$ cat src/rtl/fault_sim_bist.sv
// ----------------------------------------------------------------------------
// fault_sim_bist
//
// Purpose:
//   Stuck-at fault-detection sequencer for combinational units under test.
//   One stimulus vector drives a fault-free UUT and its fault-injected twin.
//   Their outputs are compared once the vector has been held for SETTLE+1
//   cycles. The block counts compared and mismatching vectors and records the
//   first detecting vector. Patterns come from an exhaustive counter or from a
//   maximal-length Fibonacci LFSR. A run can optionally halt on the first
//   detection.
//
// Ports:
//   clk_i            rising-edge clock
//   rst_ni           asynchronous active-low reset
//   start_i          run request, honoured only when idle or done
//   mode_i           0 = exhaustive counter, 1 = LFSR (sampled with start)
//   stop_on_first_i  halt at the first mismatch (sampled with start)
//   good_out_i       output of the fault-free UUT
//   fault_out_i      output of the faulty UUT
//   vec_out_o        stimulus vector driving both UUTs
//   busy_o           run in progress
//   done_o           run finished, held until the next start
//   detected_o       at least one mismatch seen this run
//   first_vec_o      first vector that produced a mismatch
//   mismatch_cnt_o   number of mismatching vectors
//   vec_cnt_o        number of vectors compared
// ----------------------------------------------------------------------------
module fault_sim_bist #(
   parameter int              N_IN       = 4,
   parameter int              N_OUT      = 1,
   parameter int              SETTLE     = 1,
   parameter logic [N_IN-1:0] LFSR_TAPS  = 4'b1001,
   parameter logic [N_IN-1:0] LFSR_SEED  = 4'b0001
) (
   input  logic              clk_i,
   input  logic              rst_ni,
   input  logic              start_i,
   input  logic              mode_i,
   input  logic              stop_on_first_i,
   input  logic [N_OUT-1:0]  good_out_i,
   input  logic [N_OUT-1:0]  fault_out_i,
   output logic [N_IN-1:0]   vec_out_o,
   output logic              busy_o,
   output logic              done_o,
   output logic              detected_o,
   output logic [N_IN-1:0]   first_vec_o,
   output logic [N_IN:0]     mismatch_cnt_o,
   output logic [N_IN:0]     vec_cnt_o
);

   // An all-zero seed would lock the LFSR, so it is replaced by 1.
   localparam logic [N_IN-1:0] SEED_EFF  = (LFSR_SEED == '0) ? N_IN'(1) : LFSR_SEED;
   localparam logic [3:0]      HOLD_LAST = 4'(SETTLE);
   localparam logic [N_IN:0]   CNT_ONE   = (N_IN+1)'(1);
   localparam logic [N_IN-1:0] VEC_ONE   = N_IN'(1);

   typedef enum logic [1:0] {
      IDLE  = 2'd0,
      APPLY = 2'd1,
      DONE  = 2'd2
   } state_e;

   state_e            state_q;
   logic              mode_q;
   logic              stop_q;
   logic [3:0]        hold_q;
   logic [N_IN-1:0]   vec_q;
   logic              busy_q;
   logic              done_q;
   logic              detected_q;
   logic [N_IN-1:0]   firstVec_q;
   logic [N_IN:0]     misCnt_q;
   logic [N_IN:0]     vecCnt_q;

   logic [N_IN-1:0]   lfsrNext_d;
   logic [N_IN-1:0]   vec_d;
   logic              last_d;
   logic              mis_d;
   logic              compare_d;

   // Successor vector and end-of-run detection. In LFSR mode the last vector
   // is the one whose successor would wrap back to the seed, which gives
   // 2^N_IN-1 distinct nonzero vectors for a primitive tap mask.
   always_comb begin
      lfsrNext_d = {vec_q[N_IN-2:0], ^(vec_q & LFSR_TAPS)};
      vec_d      = mode_q ? lfsrNext_d : (vec_q + VEC_ONE);
      last_d     = mode_q ? (lfsrNext_d == SEED_EFF) : (&vec_q);
      // A plain inequality; unknown UUT outputs are kept out by the environment.
      mis_d      = (good_out_i != fault_out_i);
      compare_d  = (hold_q == HOLD_LAST);
   end

   // Sequencer: a new run starts only from IDLE or DONE. In APPLY each vector
   // is held until the hold counter reaches SETTLE, compared on that cycle,
   // and then either advanced or the run is closed with vec_out frozen on the
   // last applied vector.
   always_ff @(posedge clk_i or negedge rst_ni) begin
      if (!rst_ni) begin
         state_q    <= IDLE;
         mode_q     <= 1'b0;
         stop_q     <= 1'b0;
         hold_q     <= '0;
         vec_q      <= '0;
         busy_q     <= 1'b0;
         done_q     <= 1'b0;
         detected_q <= 1'b0;
         firstVec_q <= '0;
         misCnt_q   <= '0;
         vecCnt_q   <= '0;
      end else begin
         case (state_q)
            IDLE, DONE: begin
               if (start_i) begin
                  mode_q     <= mode_i;
                  stop_q     <= stop_on_first_i;
                  hold_q     <= '0;
                  vec_q      <= mode_i ? SEED_EFF : '0;
                  busy_q     <= 1'b1;
                  done_q     <= 1'b0;
                  detected_q <= 1'b0;
                  firstVec_q <= '0;
                  misCnt_q   <= '0;
                  vecCnt_q   <= '0;
                  state_q    <= APPLY;
               end
            end
            APPLY: begin
               if (compare_d) begin
                  vecCnt_q <= vecCnt_q + CNT_ONE;
                  if (mis_d) begin
                     misCnt_q <= misCnt_q + CNT_ONE;
                  end
                  if (mis_d && !detected_q) begin
                     firstVec_q <= vec_q;
                     detected_q <= 1'b1;
                  end
                  if (last_d || (stop_q && mis_d)) begin
                     busy_q  <= 1'b0;
                     done_q  <= 1'b1;
                     state_q <= DONE;
                  end else begin
                     vec_q  <= vec_d;
                     hold_q <= '0;
                  end
               end else begin
                  hold_q <= hold_q + 4'd1;
               end
            end
            default: begin
               state_q <= IDLE;
            end
         endcase
      end
   end

   assign vec_out_o      = vec_q;
   assign busy_o         = busy_q;
   assign done_o         = done_q;
   assign detected_o     = detected_q;
   assign first_vec_o    = firstVec_q;
   assign mismatch_cnt_o = misCnt_q;
   assign vec_cnt_o      = vecCnt_q;

endmodule
$ cat config.mk
export PLATFORM = asap7
export DESIGN_NAME = fault_sim_bist
export DESIGN_NICKNAME = d
export VERILOG_FILES = /design/src/rtl/fault_sim_bist.sv
export SDC_FILE = /design/constraint.sdc
export NUM_CORES = 1
export LEC_CHECK = 0
export BUFFER_PORTS_ARGS = -buffer_cell BUFx3_ASAP7_75t_R
export CAP_MARGIN = 20
export CORE_ASPECT_RATIO = 0.8
export CORE_UTILIZATION = 63
export CORNER = WC
export CTS_BUF_LIST = BUFx8_ASAP7_75t_R
export DETAILED_ROUTE_END_ITERATION = 12
export PLACE_DENSITY = 0.91
export SLEW_MARGIN = 20
export SYNTH_ARGS = -nofsm -noshare
export SYNTH_HDL_FRONTEND = slang
export SYNTH_SLANG_ARGS = --single-unit
export TNS_END_PERCENT = 20
$ cat constraint.sdc
# times in ps, capacitances in fF
create_clock -name clk_i -period 860 [get_ports clk_i]
set_clock_uncertainty 15 [all_clocks]
set_input_delay 258 -clock clk_i [delete_from_list [all_inputs] [get_ports clk_i]]
set_output_delay 258 -clock clk_i [all_outputs]
set_load 0.5 [all_outputs]
Yosys cells after proc, flatten, opt, wreduce, memory -nomap -nowiden --
Cells that the tools add are included.
Storage, ports and cells: bits in registers 29, word-level logic and storage cells 79, input bits 7
Cells by class: mux-type cells 35, equal/unequal tests 12, add/subtract/negate cells 4, reductions and logical operators 17
Operators with widths (count):
- $mux W4 | 9
- $pmux W4 S2 | 3
- $mux W5 | 4
- $pmux W5 S2 | 2
- $reduce_and A4 Y1 | 5
- $ne A2 B2 Y1 const B | 6
- $add A5 B1 Y5 const B | 2
- $mux W1 | 10
- $reduce_and A3 Y1 | 3
- $add A4 B1 Y4 const B | 2
- $eq A4 B1 Y1 const B | 2
- $mux W2 | 3
- $pmux W1 S2 | 3
- $pmux W2 S2 | 1
- $reduce_xor A4 Y1 | 1
- $ne A3 B3 Y1 const B | 1
- $eq A2 B1 Y1 const B | 1
- $eq A2 B2 Y1 const B | 1
- $logic_and A1 B1 Y1 | 2
- $logic_not A2 Y1 | 1
- $reduce_and A2 Y1 | 1
- $reduce_bool A2 Y1 | 1
- $reduce_or A2 Y1 | 1
- $logic_not A1 Y1 | 1
- other kinds (2) | 2

Logic depth before layout (Yosys ltp) --
Gate-level depths: netlist (run 1).
depth after elaboration 7, gate-level depth with buffers 7

Least setup slack after synthesis (run 1) --
No wires, ideal clock.
kind input to register, start input fault_out_i, end register hold_q[1], stages 6, arrival 499.4 ps, path buffers 1, setup slack 312.7 ps, required time 812.0 ps, cells stage by stage XNOR2x2 -> NOR2x1 -> AOI211x1 -> OAI22x1 -> AO32x1 -> BUFx3
On the way: word-level cells in the longest chain between the ends 5
Ends and longest elaborated chain:
- from (decl) | line 42 | input logic [N_OUT-1:0] fault_out_i,
- $ne A1 B1 Y1 | line 90 | mis_d = (good_out_i != fault_out_i);
- $logic_and A1 B1 Y1 | line 138 | if (last_d || (stop_q && mis_d)) begin
- $logic_or A1 B1 Y1 | line 138
- $ne A3 B3 Y1 (no line)
- $reduce_and A3 Y1 (no line)
- to (signal assigned) | line 147 | hold_q <= hold_q + 4'd1;
- to (decl) | line 67 | logic [3:0] hold_q;
Every way passes these cells. A chain may end at the register's enable or synchronous reset.

Final worst setup path (run 1) --
start register vec_q[1], in the netlist vec_out_o[1], end output vec_out_o[1]
RTL lines:
- from (decl) | line 68 | logic [N_IN-1:0] vec_q;
- from (signal assigned) | line 118 | vec_q <= mode_i ? SEED_EFF : '0;
- from (signal assigned) | line 143 | vec_q <= vec_d;
- to (decl) | line 43 | output logic [N_IN-1:0] vec_out_o,
No word-level cell between the ends.

==> metrics.md, run 1 <==
| Metric | Value |
|---|---|
| Outcome | finished, final reports clean |
| Reg2Reg Depth | 5 |
| Peak Freq | 1790 MHz |
| Syn Area/Cell | around 0.14 sq um |
| Setup TNS | 0 ps |
| Final wirelength | roughly 470 um |
| Diode count | 0 |
| Internal power | approximately 0.11 mW |
| Post-route ant nets | 0 |
| Worst skew pair latency | roughly 64 ps |
| Cell count of the worst hold path | 1 |
| Fraction of layout instances using a drive strength above 1 | 0.268 |
| Async set-reset flop share out of synthesis | 1.00 |
| Die W | 8.97 um |
| CTS tree | built |
| Sequential fraction of the synthesis area | 0.449 |
| Drt pass-1 iters | 4 |
| Post-synthesis simple-gate area fraction | 0.192 |
| Critical path launch point type | flop |
| Worst Tran Pin Value | ~150 ps |
| Gate power share | 0.501 |
| Placed wire-length estimate | between 300 and 400 um |
| Seq pwr share | 0.341 |
| Cells after synthesis | 174 |
| Vias per cell | 6.84 |
| Drt drc | 0 |
| Synth Flop Type | DFFASRHQNx1 |
| Via count | 1834 |
| Grt ovf | 0 |
| Initial drt markers | 25 |
| Hold Fails Final Rpt | 0 |
| Worst hold path class | reg2reg |
| Core area | around 37 sq um |
| Power density cells | ~6200 nW/um^2 |
| Kind of end point of the critical path | primary output |
| Switching pwr | 0.0732 mW |
| #FFs+latches synth | 29 |
| Largest net degree at the start of global routing | 30 |
| Power, Total | between 0.15 and 0.2 mW |
| Post-CTS setup buffers | 0 |
| Clock power frac | 0.158 |
| Compound-Gate Fraction of Synth Area | 0.248 |
| TritonCTS Buffers | 5 |
| Number of global-route vias before repair | roughly 1700 |
| DIE HEIGHT | approximately 7.6 um |
| Final worst-path cycle share | 0.650 |
| Crit-path max FO | 7 |
| Switching share of power | 0.400 |
| Final min period | between 500 and 600 ps |
| Area Growth Syn to Fin | 20.6% |
| Io pins | 28 |
| First-pass GRT wire length | roughly 760 um |
| Final core occ | 0.791 |
| Leakage | ~310 nW |
| Synth cell types | 33 |
| Final Setup Violations | 0 |
| Adder-cell share of the synthesized area | 0 |
| Arrival @ worst endpoint | about 290 ps |
| RSZ-0062 raised after global routing | false |
| Starting density of the core | 0.655 |
| Crit path kind | reg2out |
| Die Area | 67.9 sq um |
| Synth Cell Area | 24.5 sq um |
| Filler cells | between 150 and 200 |
| # hold bufs at CTS | 0 |
| Synth area leaders | DFFASRHQNx1 45%, AO21x1 5.4%, OR3x1 5.4%, OAI21x1 5.2%, OA21x2 4.6% |
| Post_cts resized | 0 |
| DR WL/cell | 1.76 um |
| Overall Global Routing Usage | 0.0883 |
| Clock Sinks | 29 |
| Yosys top cell by area | DFFASRHQNx1 |
| RD Place Congestion | 0.532 |
| Hold Slack | 70.1 ps |
| Peak VDD IR | 1.83 mV |
| Fin. max-slew vios | 0 |
| IO buf count | 27 |
| Layout Nets | between 200 and 250 |
| XOR/XNOR Fraction of Synth Area | 0.0203 |
| H-tree Lvls | 2 |
| Max Buffers Root-to-Sink | 2 |
| Rows | 20 |
| Clk root buf | BUFx8 |
| Relative slew margins | 0.540 |
| Crit path required time | approximately 600 ps |
| Clock transition at the registers of the reported paths | about 19 ps |
| Max-cap violations | 0 |
| Yosys warns | 1 |
| Post-synth top area share | 0.449 |
| Most frequent cells in the layout | 29 x DFFASRHQNx1, 29 x TIEHIx1, 27 x BUFx3 |
| Largest family of logic cells by synthesized area | compound AO/OA/AOI/OAI gates |
-- critical path, cell delays in order, from the launching register on --
cell and delay, ps:
DFFASRHQNx1 135, INVx1 49, BUFx3 37
-- area by class of cell --
class / instances / area, sq um / area share
timing repair buffer: 27 / 2.36 / 0.0800
multi-input combinational: 107 / 11.3 / 0.382
inverter: 29 / 1.36 / 0.0459
tie: 29 / 1.27 / 0.0430
sequential: 29 / 11.0 / 0.373
tap: 40 / 1.17 / 0.0395
clock buffer: 6 / 1.05 / 0.0356
clock inverter: 1 / 0.0437 / 0.00148
-- per-stage QoR --
stage          std cells  instance area, sq um  setup WS [ps]
2_1_floorplan        202                  25.7            313
3_3_place_gp         261                  28.4            301
3_5_place_dp         261                  28.4            296
4_1_cts              268                  29.5            303
5_1_grt              268                  29.5            295
6_report             268                  29.5            301
-- synthesized netlist by cell type, types with 4 or more instances --
cell and instances:
AND2x2 5, AO21x1 15, AO32x1 4, BUFx3 5, DFFASRHQNx1 29, INVx1 25, NAND2x1 7, NOR2x1 8
OA21x2 11, OAI21x1 11, OAI22x1 5, OR3x1 15
-- worst paths after layout --
kind	slack [ps]	end	startpoint
hold reg to reg	70	mismatch_cnt_o[4]	mismatch_cnt_o[4]
hold / removal	70	mismatch_cnt_o[4]	mismatch_cnt_o[4]
setup reg to reg	369	mismatch_cnt_o[4]	state_q[1]
min in group asynchronous	195	vec_out_o[0]	rst_ni
setup / recovery	301	vec_out_o[1]	vec_out_o[1]
max in group asynchronous	602	mismatch_cnt_o[1]	rst_ni
-- registers in the layout, summed over array words and instances (netlist names) --
signal          flops
busy_o              1
detected_o          1
done_o              1
first_vec_o         4
hold_q              4
mismatch_cnt_o      5
mode_q              1
state_q             2
stop_q              1
vec_cnt_o           5
vec_out_o           4
-- power groups by stage --
| stage | clock (mW) | combinational, mW | sequential [mW] |
|---|---|---|---|
| 6_report | 0.0290 | 0.0918 | 0.0624 |
| 5_1_grt | 0.0300 | 0.0955 | 0.0633 |
| 4_1_cts | 0.0292 | 0.0911 | 0.0620 |
| 3_5_place_dp | 0 | 0.0907 | 0.0624 |
| 3_3_place_gp | 0 | 0.0883 | 0.0616 |
| 2_1_floorplan | 0 | 0.0822 | 0.0560 |
-- metal layers --
metal	up-vias	global-route usage	wire length [um]
M1	665	-	-
M2	999	0.184	153
M3	149	0.193	249
M4	21	0.0303	56
M5	0	0.0217	13
M6	0	0	0
M7	-	0	0
-- kinds of logic (layout without fill, tap and decap cells) --
family          after synthesis  after routing
xor+xnor                      3              3
simple gates                 50             50
flops                        29             29
buf+inv                      37             63
other cells                   1             29
compound gates               54             54
Power figures use the tool's default switching activity.
==> run 2, diff against run 1 <==
--- a/config.mk
+++ b/config.mk
@@ -5,14 +5,15 @@
 export SDC_FILE = /design/constraint.sdc
 export NUM_CORES = 1
 export LEC_CHECK = 0
+export ABC_AREA = 1
 export BUFFER_PORTS_ARGS = -buffer_cell BUFx3_ASAP7_75t_R
 export CAP_MARGIN = 20
 export CORE_ASPECT_RATIO = 0.8
-export CORE_UTILIZATION = 63
+export CORE_UTILIZATION = 59
 export CORNER = WC
 export CTS_BUF_LIST = BUFx8_ASAP7_75t_R
 export DETAILED_ROUTE_END_ITERATION = 12
-export PLACE_DENSITY = 0.91
+export PLACE_DENSITY = 0.86
 export SLEW_MARGIN = 20
 export SYNTH_ARGS = -nofsm -noshare
 export SYNTH_HDL_FRONTEND = slang
==> constraint.sdc (replaced) <==
# times in ps, capacitances in fF
create_clock -name clk_i -period 540 [get_ports clk_i]
set_clock_uncertainty 15 [all_clocks]
set_input_delay 162 -clock clk_i [delete_from_list [all_inputs] [get_ports clk_i]]
set_output_delay 162 -clock clk_i [all_outputs]
set_load 0.5 [all_outputs]
==> metrics.md, run 2 <==
| Metric | Value |
|---|---|
| RSZ-0062 raised after global routing | false (unchanged) |
| Synth area leaders | DFFASRHQNx1 42%, NAND2x1 9.6%, OAI21x1 8.9%, AO21x1 5.3%, INVx1 4.5% (was DFFASRHQNx1 45%, AO21x1 5.4%, OR3x1 5.4%, OAI21x1 5.2%, OA21x2 4.6%) |
| Max Buffers Root-to-Sink | 2 (unchanged) |
| Crit path kind | reg2out (unchanged) |
| Final min period | around 460 ps |
| #FFs+latches synth | 29 (unchanged) |
| Largest net degree at the start of global routing | 30 (unchanged) |
| Drt drc | 0 (unchanged) |
| Relative slew margins | 0.585 (was 0.540) |
| Crit path largest cell delay | 125 ps (was 135 ps) |
| Post-route ant nets | 0 (unchanged) |
| Grt ovf | 0 (unchanged) |
| RD Place Congestion | 0.519 (was 0.532) |
| Overall Global Routing Usage | 0.0777 (was 0.0883) |
| Cells after synthesis | 195 (was 174) |
| Final wirelength | 437 um (was 472 um) |
| Clock Sinks | 29 (unchanged) |
| H-tree Lvls | 2 (unchanged) |
| Starting density of the core | 0.627 (was 0.655) |
| Most frequent cells in the layout | 29 x NAND2x1, 29 x DFFASRHQNx1, 29 x TIEHIx1 (was 29 x DFFASRHQNx1, 29 x TIEHIx1, 27 x BUFx3) |
| Layout Nets | 264 (was 235) |
| Clk root buf | BUFx8 (unchanged) |
| Fin. max-slew vios | 0 (unchanged) |
| Hold Slack | 70.4 ps (was 70.1 ps) |
| Via count | 1814 (was 1834) |
| Vias per cell | 6.05 (was 6.84) |
| Peak Freq | between 2000 and 2500 MHz |
| Arrival @ worst endpoint | 285 ps (was 286 ps) |
| First-pass GRT wire length | 741 um (was 763 um) |
| Final Setup Violations | 0 (unchanged) |
| Drt pass-1 iters | 3 (was 4) |
| Clock transition at the registers of the reported paths | 22 ps (was 19 ps) |
| Initial drt markers | 13 (was 25) |
| Post-CTS setup buffers | 0 (unchanged) |
| Core area | 41.9 sq um (was 37.3 sq um) |
| Fraction of layout instances using a drive strength above 1 | 0.302 (was 0.268) |
| Crit path required time | 363 ps (was 587 ps) |
| Max-cap violations | 0 (unchanged) |
| Die W | 9.46 um (was 8.97 um) |
| DR WL/cell | 1.46 um (was 1.76 um) |
| Diode count | 0 (unchanged) |
| Critical-path cell list | INVx1, BUFx3 (unchanged) |
| Synth Flop Type | DFFASRHQNx1 (unchanged) |
| Post_cts resized | 0 (unchanged) |
| Leakage | 330 nW (was 305 nW) |
| Area Growth Syn to Fin | 21.6% (was 20.6%) |
| Setup TNS | 0 ps (unchanged) |
| Die Area | 75.4 sq um (was 67.9 sq um) |
| Kind of end point of the critical path | primary output (unchanged) |
| Rows | 21 (was 20) |
| Peak VDD IR | 3.26 mV (was 1.83 mV) |
| Sequential Area | 11.0 sq um (unchanged) |
| Multi-input logic area | 12.9 sq um (was 11.3 sq um) |
| Worst Tran Pin Value | 133 ps (was 147 ps) |
| Final worst-path cycle share | 0.856 |
| Crit-path max FO | 5 (was 7) |
| Critical path launch point type | flop (unchanged) |
| Synth Cell Area | 26.3 sq um (was 24.5 sq um) |
| Power density cells | 9850 nW/um^2 (was 6210 nW/um^2) |
| DIE HEIGHT | 7.97 um (was 7.57 um) |
| Outcome | finished, final reports clean (unchanged) |
| Worst skew pair latency | 66 ps (was 64 ps) |
| Placed wire-length estimate | 349 um (was 354 um) |
| CTS tree | built (unchanged) |
| Synth cell types | 28 (was 33) |
| Worst hold path class | reg2reg (unchanged) |
| Syn Area/Cell | 0.135 sq um (was 0.141 sq um) |
| IO buf count | 27 (unchanged) |
| Slowest cell on the critical path | DFFASRHQNx1 (unchanged) |
| Commonest cells in the netlist | 29 x DFFASRHQNx1, 29 x NAND2x1, 27 x INVx1, 20 x OAI21x1, 16 x AO21x1 (was 29 x DFFASRHQNx1, 25 x INVx1, 15 x AO21x1, 15 x OR3x1) |
| Yosys warns | 1 (unchanged) |
| # hold bufs at CTS | 0 (unchanged) |
| Async set-reset flop share out of synthesis | 1.00 (unchanged) |
| Sequential fraction of the synthesis area | 0.418 (was 0.449) |
| Number of global-route vias before repair | 1746 (was 1674) |
| Io pins | 28 (unchanged) |
| Hold Fails Final Rpt | 0 (unchanged) |
| Post-synth top area share | 0.418 (was 0.449) |
| TritonCTS Buffers | 5 (unchanged) |
| Yosys top cell by area | DFFASRHQNx1 (unchanged) |
| Filler cells | 221 (was 160) |
-- run 2: cell types whose count changed in the layout (fill, tap and decap cells not counted), sizes merged, moves of 4 or more --
cell	before	now
NOR2	8	13
NAND2	7	35
OAI21	11	20
OAI22	5	0
OA21	11	3
AO32	4	0
OR3	15	6
XOR2	1	6
INV	30	39
-- run 2: cell families after synthesis --
kind of cell | count (synthesis) | share of synthesized area
AOI/OAI and AO/OA | 45 | 0.181
xor gates and xnor gates | 7 | 0.0427
buffers and inverters | 40 | 0.0881
and+or+nand+nor | 73 | 0.268
DFF | 29 | 0.418
other | 1 | 0.00166
-- run 2: where the power goes --
part | switching, mW | internal [mW] | leakage (nW)
registers | 0.0207 | 0.0745 | 62.0
clock network | 0.0191 | 0.0261 | 19.3
logic | 0.0983 | 0.0761 | 249
total | 0.138 | 0.177 | 330
-- run 2: per-stage QoR --
step	utilization	power (mW)	setup WS, ps	std cells	cell area, sq um
floorplan	-	0.237	124	223	27.5
global placement	0.737	0.268	88.2	292	30.9
detailed placement	0.737	0.271	81.8	292	30.9
CTS	0.763	0.316	77.8	300	32.0
global route	0.763	0.328	67.8	300	32.0
finish	0.763	0.315	77.5	300	32.0
-- run 2: critical path: cells and delay by family, from the launching register on --
kind | cells | cell delay, ps
buf+inv | 2 | 95
flops | 1 | 125
-- run 2: layout make-up --
type	count	area share
timing repair buffer	31	0.0852
inverter	36	0.0547
sequential	29	0.344
clock inverter	3	0.00638
tap	42	0.0383
tie	29	0.0397
clock buffer	5	0.0273
multi-input combinational	125	0.405
-- run 2: final timing paths --
check / from / endpoint / slack [ps] / depth (start not counted)
min in group asynchronous: rst_ni / mismatch_cnt_o[2] / 97 / 1
worst min-delay path: vec_cnt_o[2] / vec_cnt_o[2] / 70 / 1
worst max-delay path: vec_out_o[3] / vec_out_o[3] / 78 / 2
max in group asynchronous: rst_ni / vec_out_o[0] / 380 / 1
worst max register to register: state_q[0] / mismatch_cnt_o[0] / 92 / 6
worst min register to register: vec_cnt_o[2] / vec_cnt_o[2] / 70 / 1
-- run 2: per-layer routing --
metal / wire (um) / up-vias / global-route usage
M7: 0 / - / 0
M6: 0 / 0 / 0
M5: 11 / 0 / 0.0193
M4: 51 / 17 / 0.0307
M3: 206 / 114 / 0.161
M2: 168 / 974 / 0.170
M1: - / 709 / -
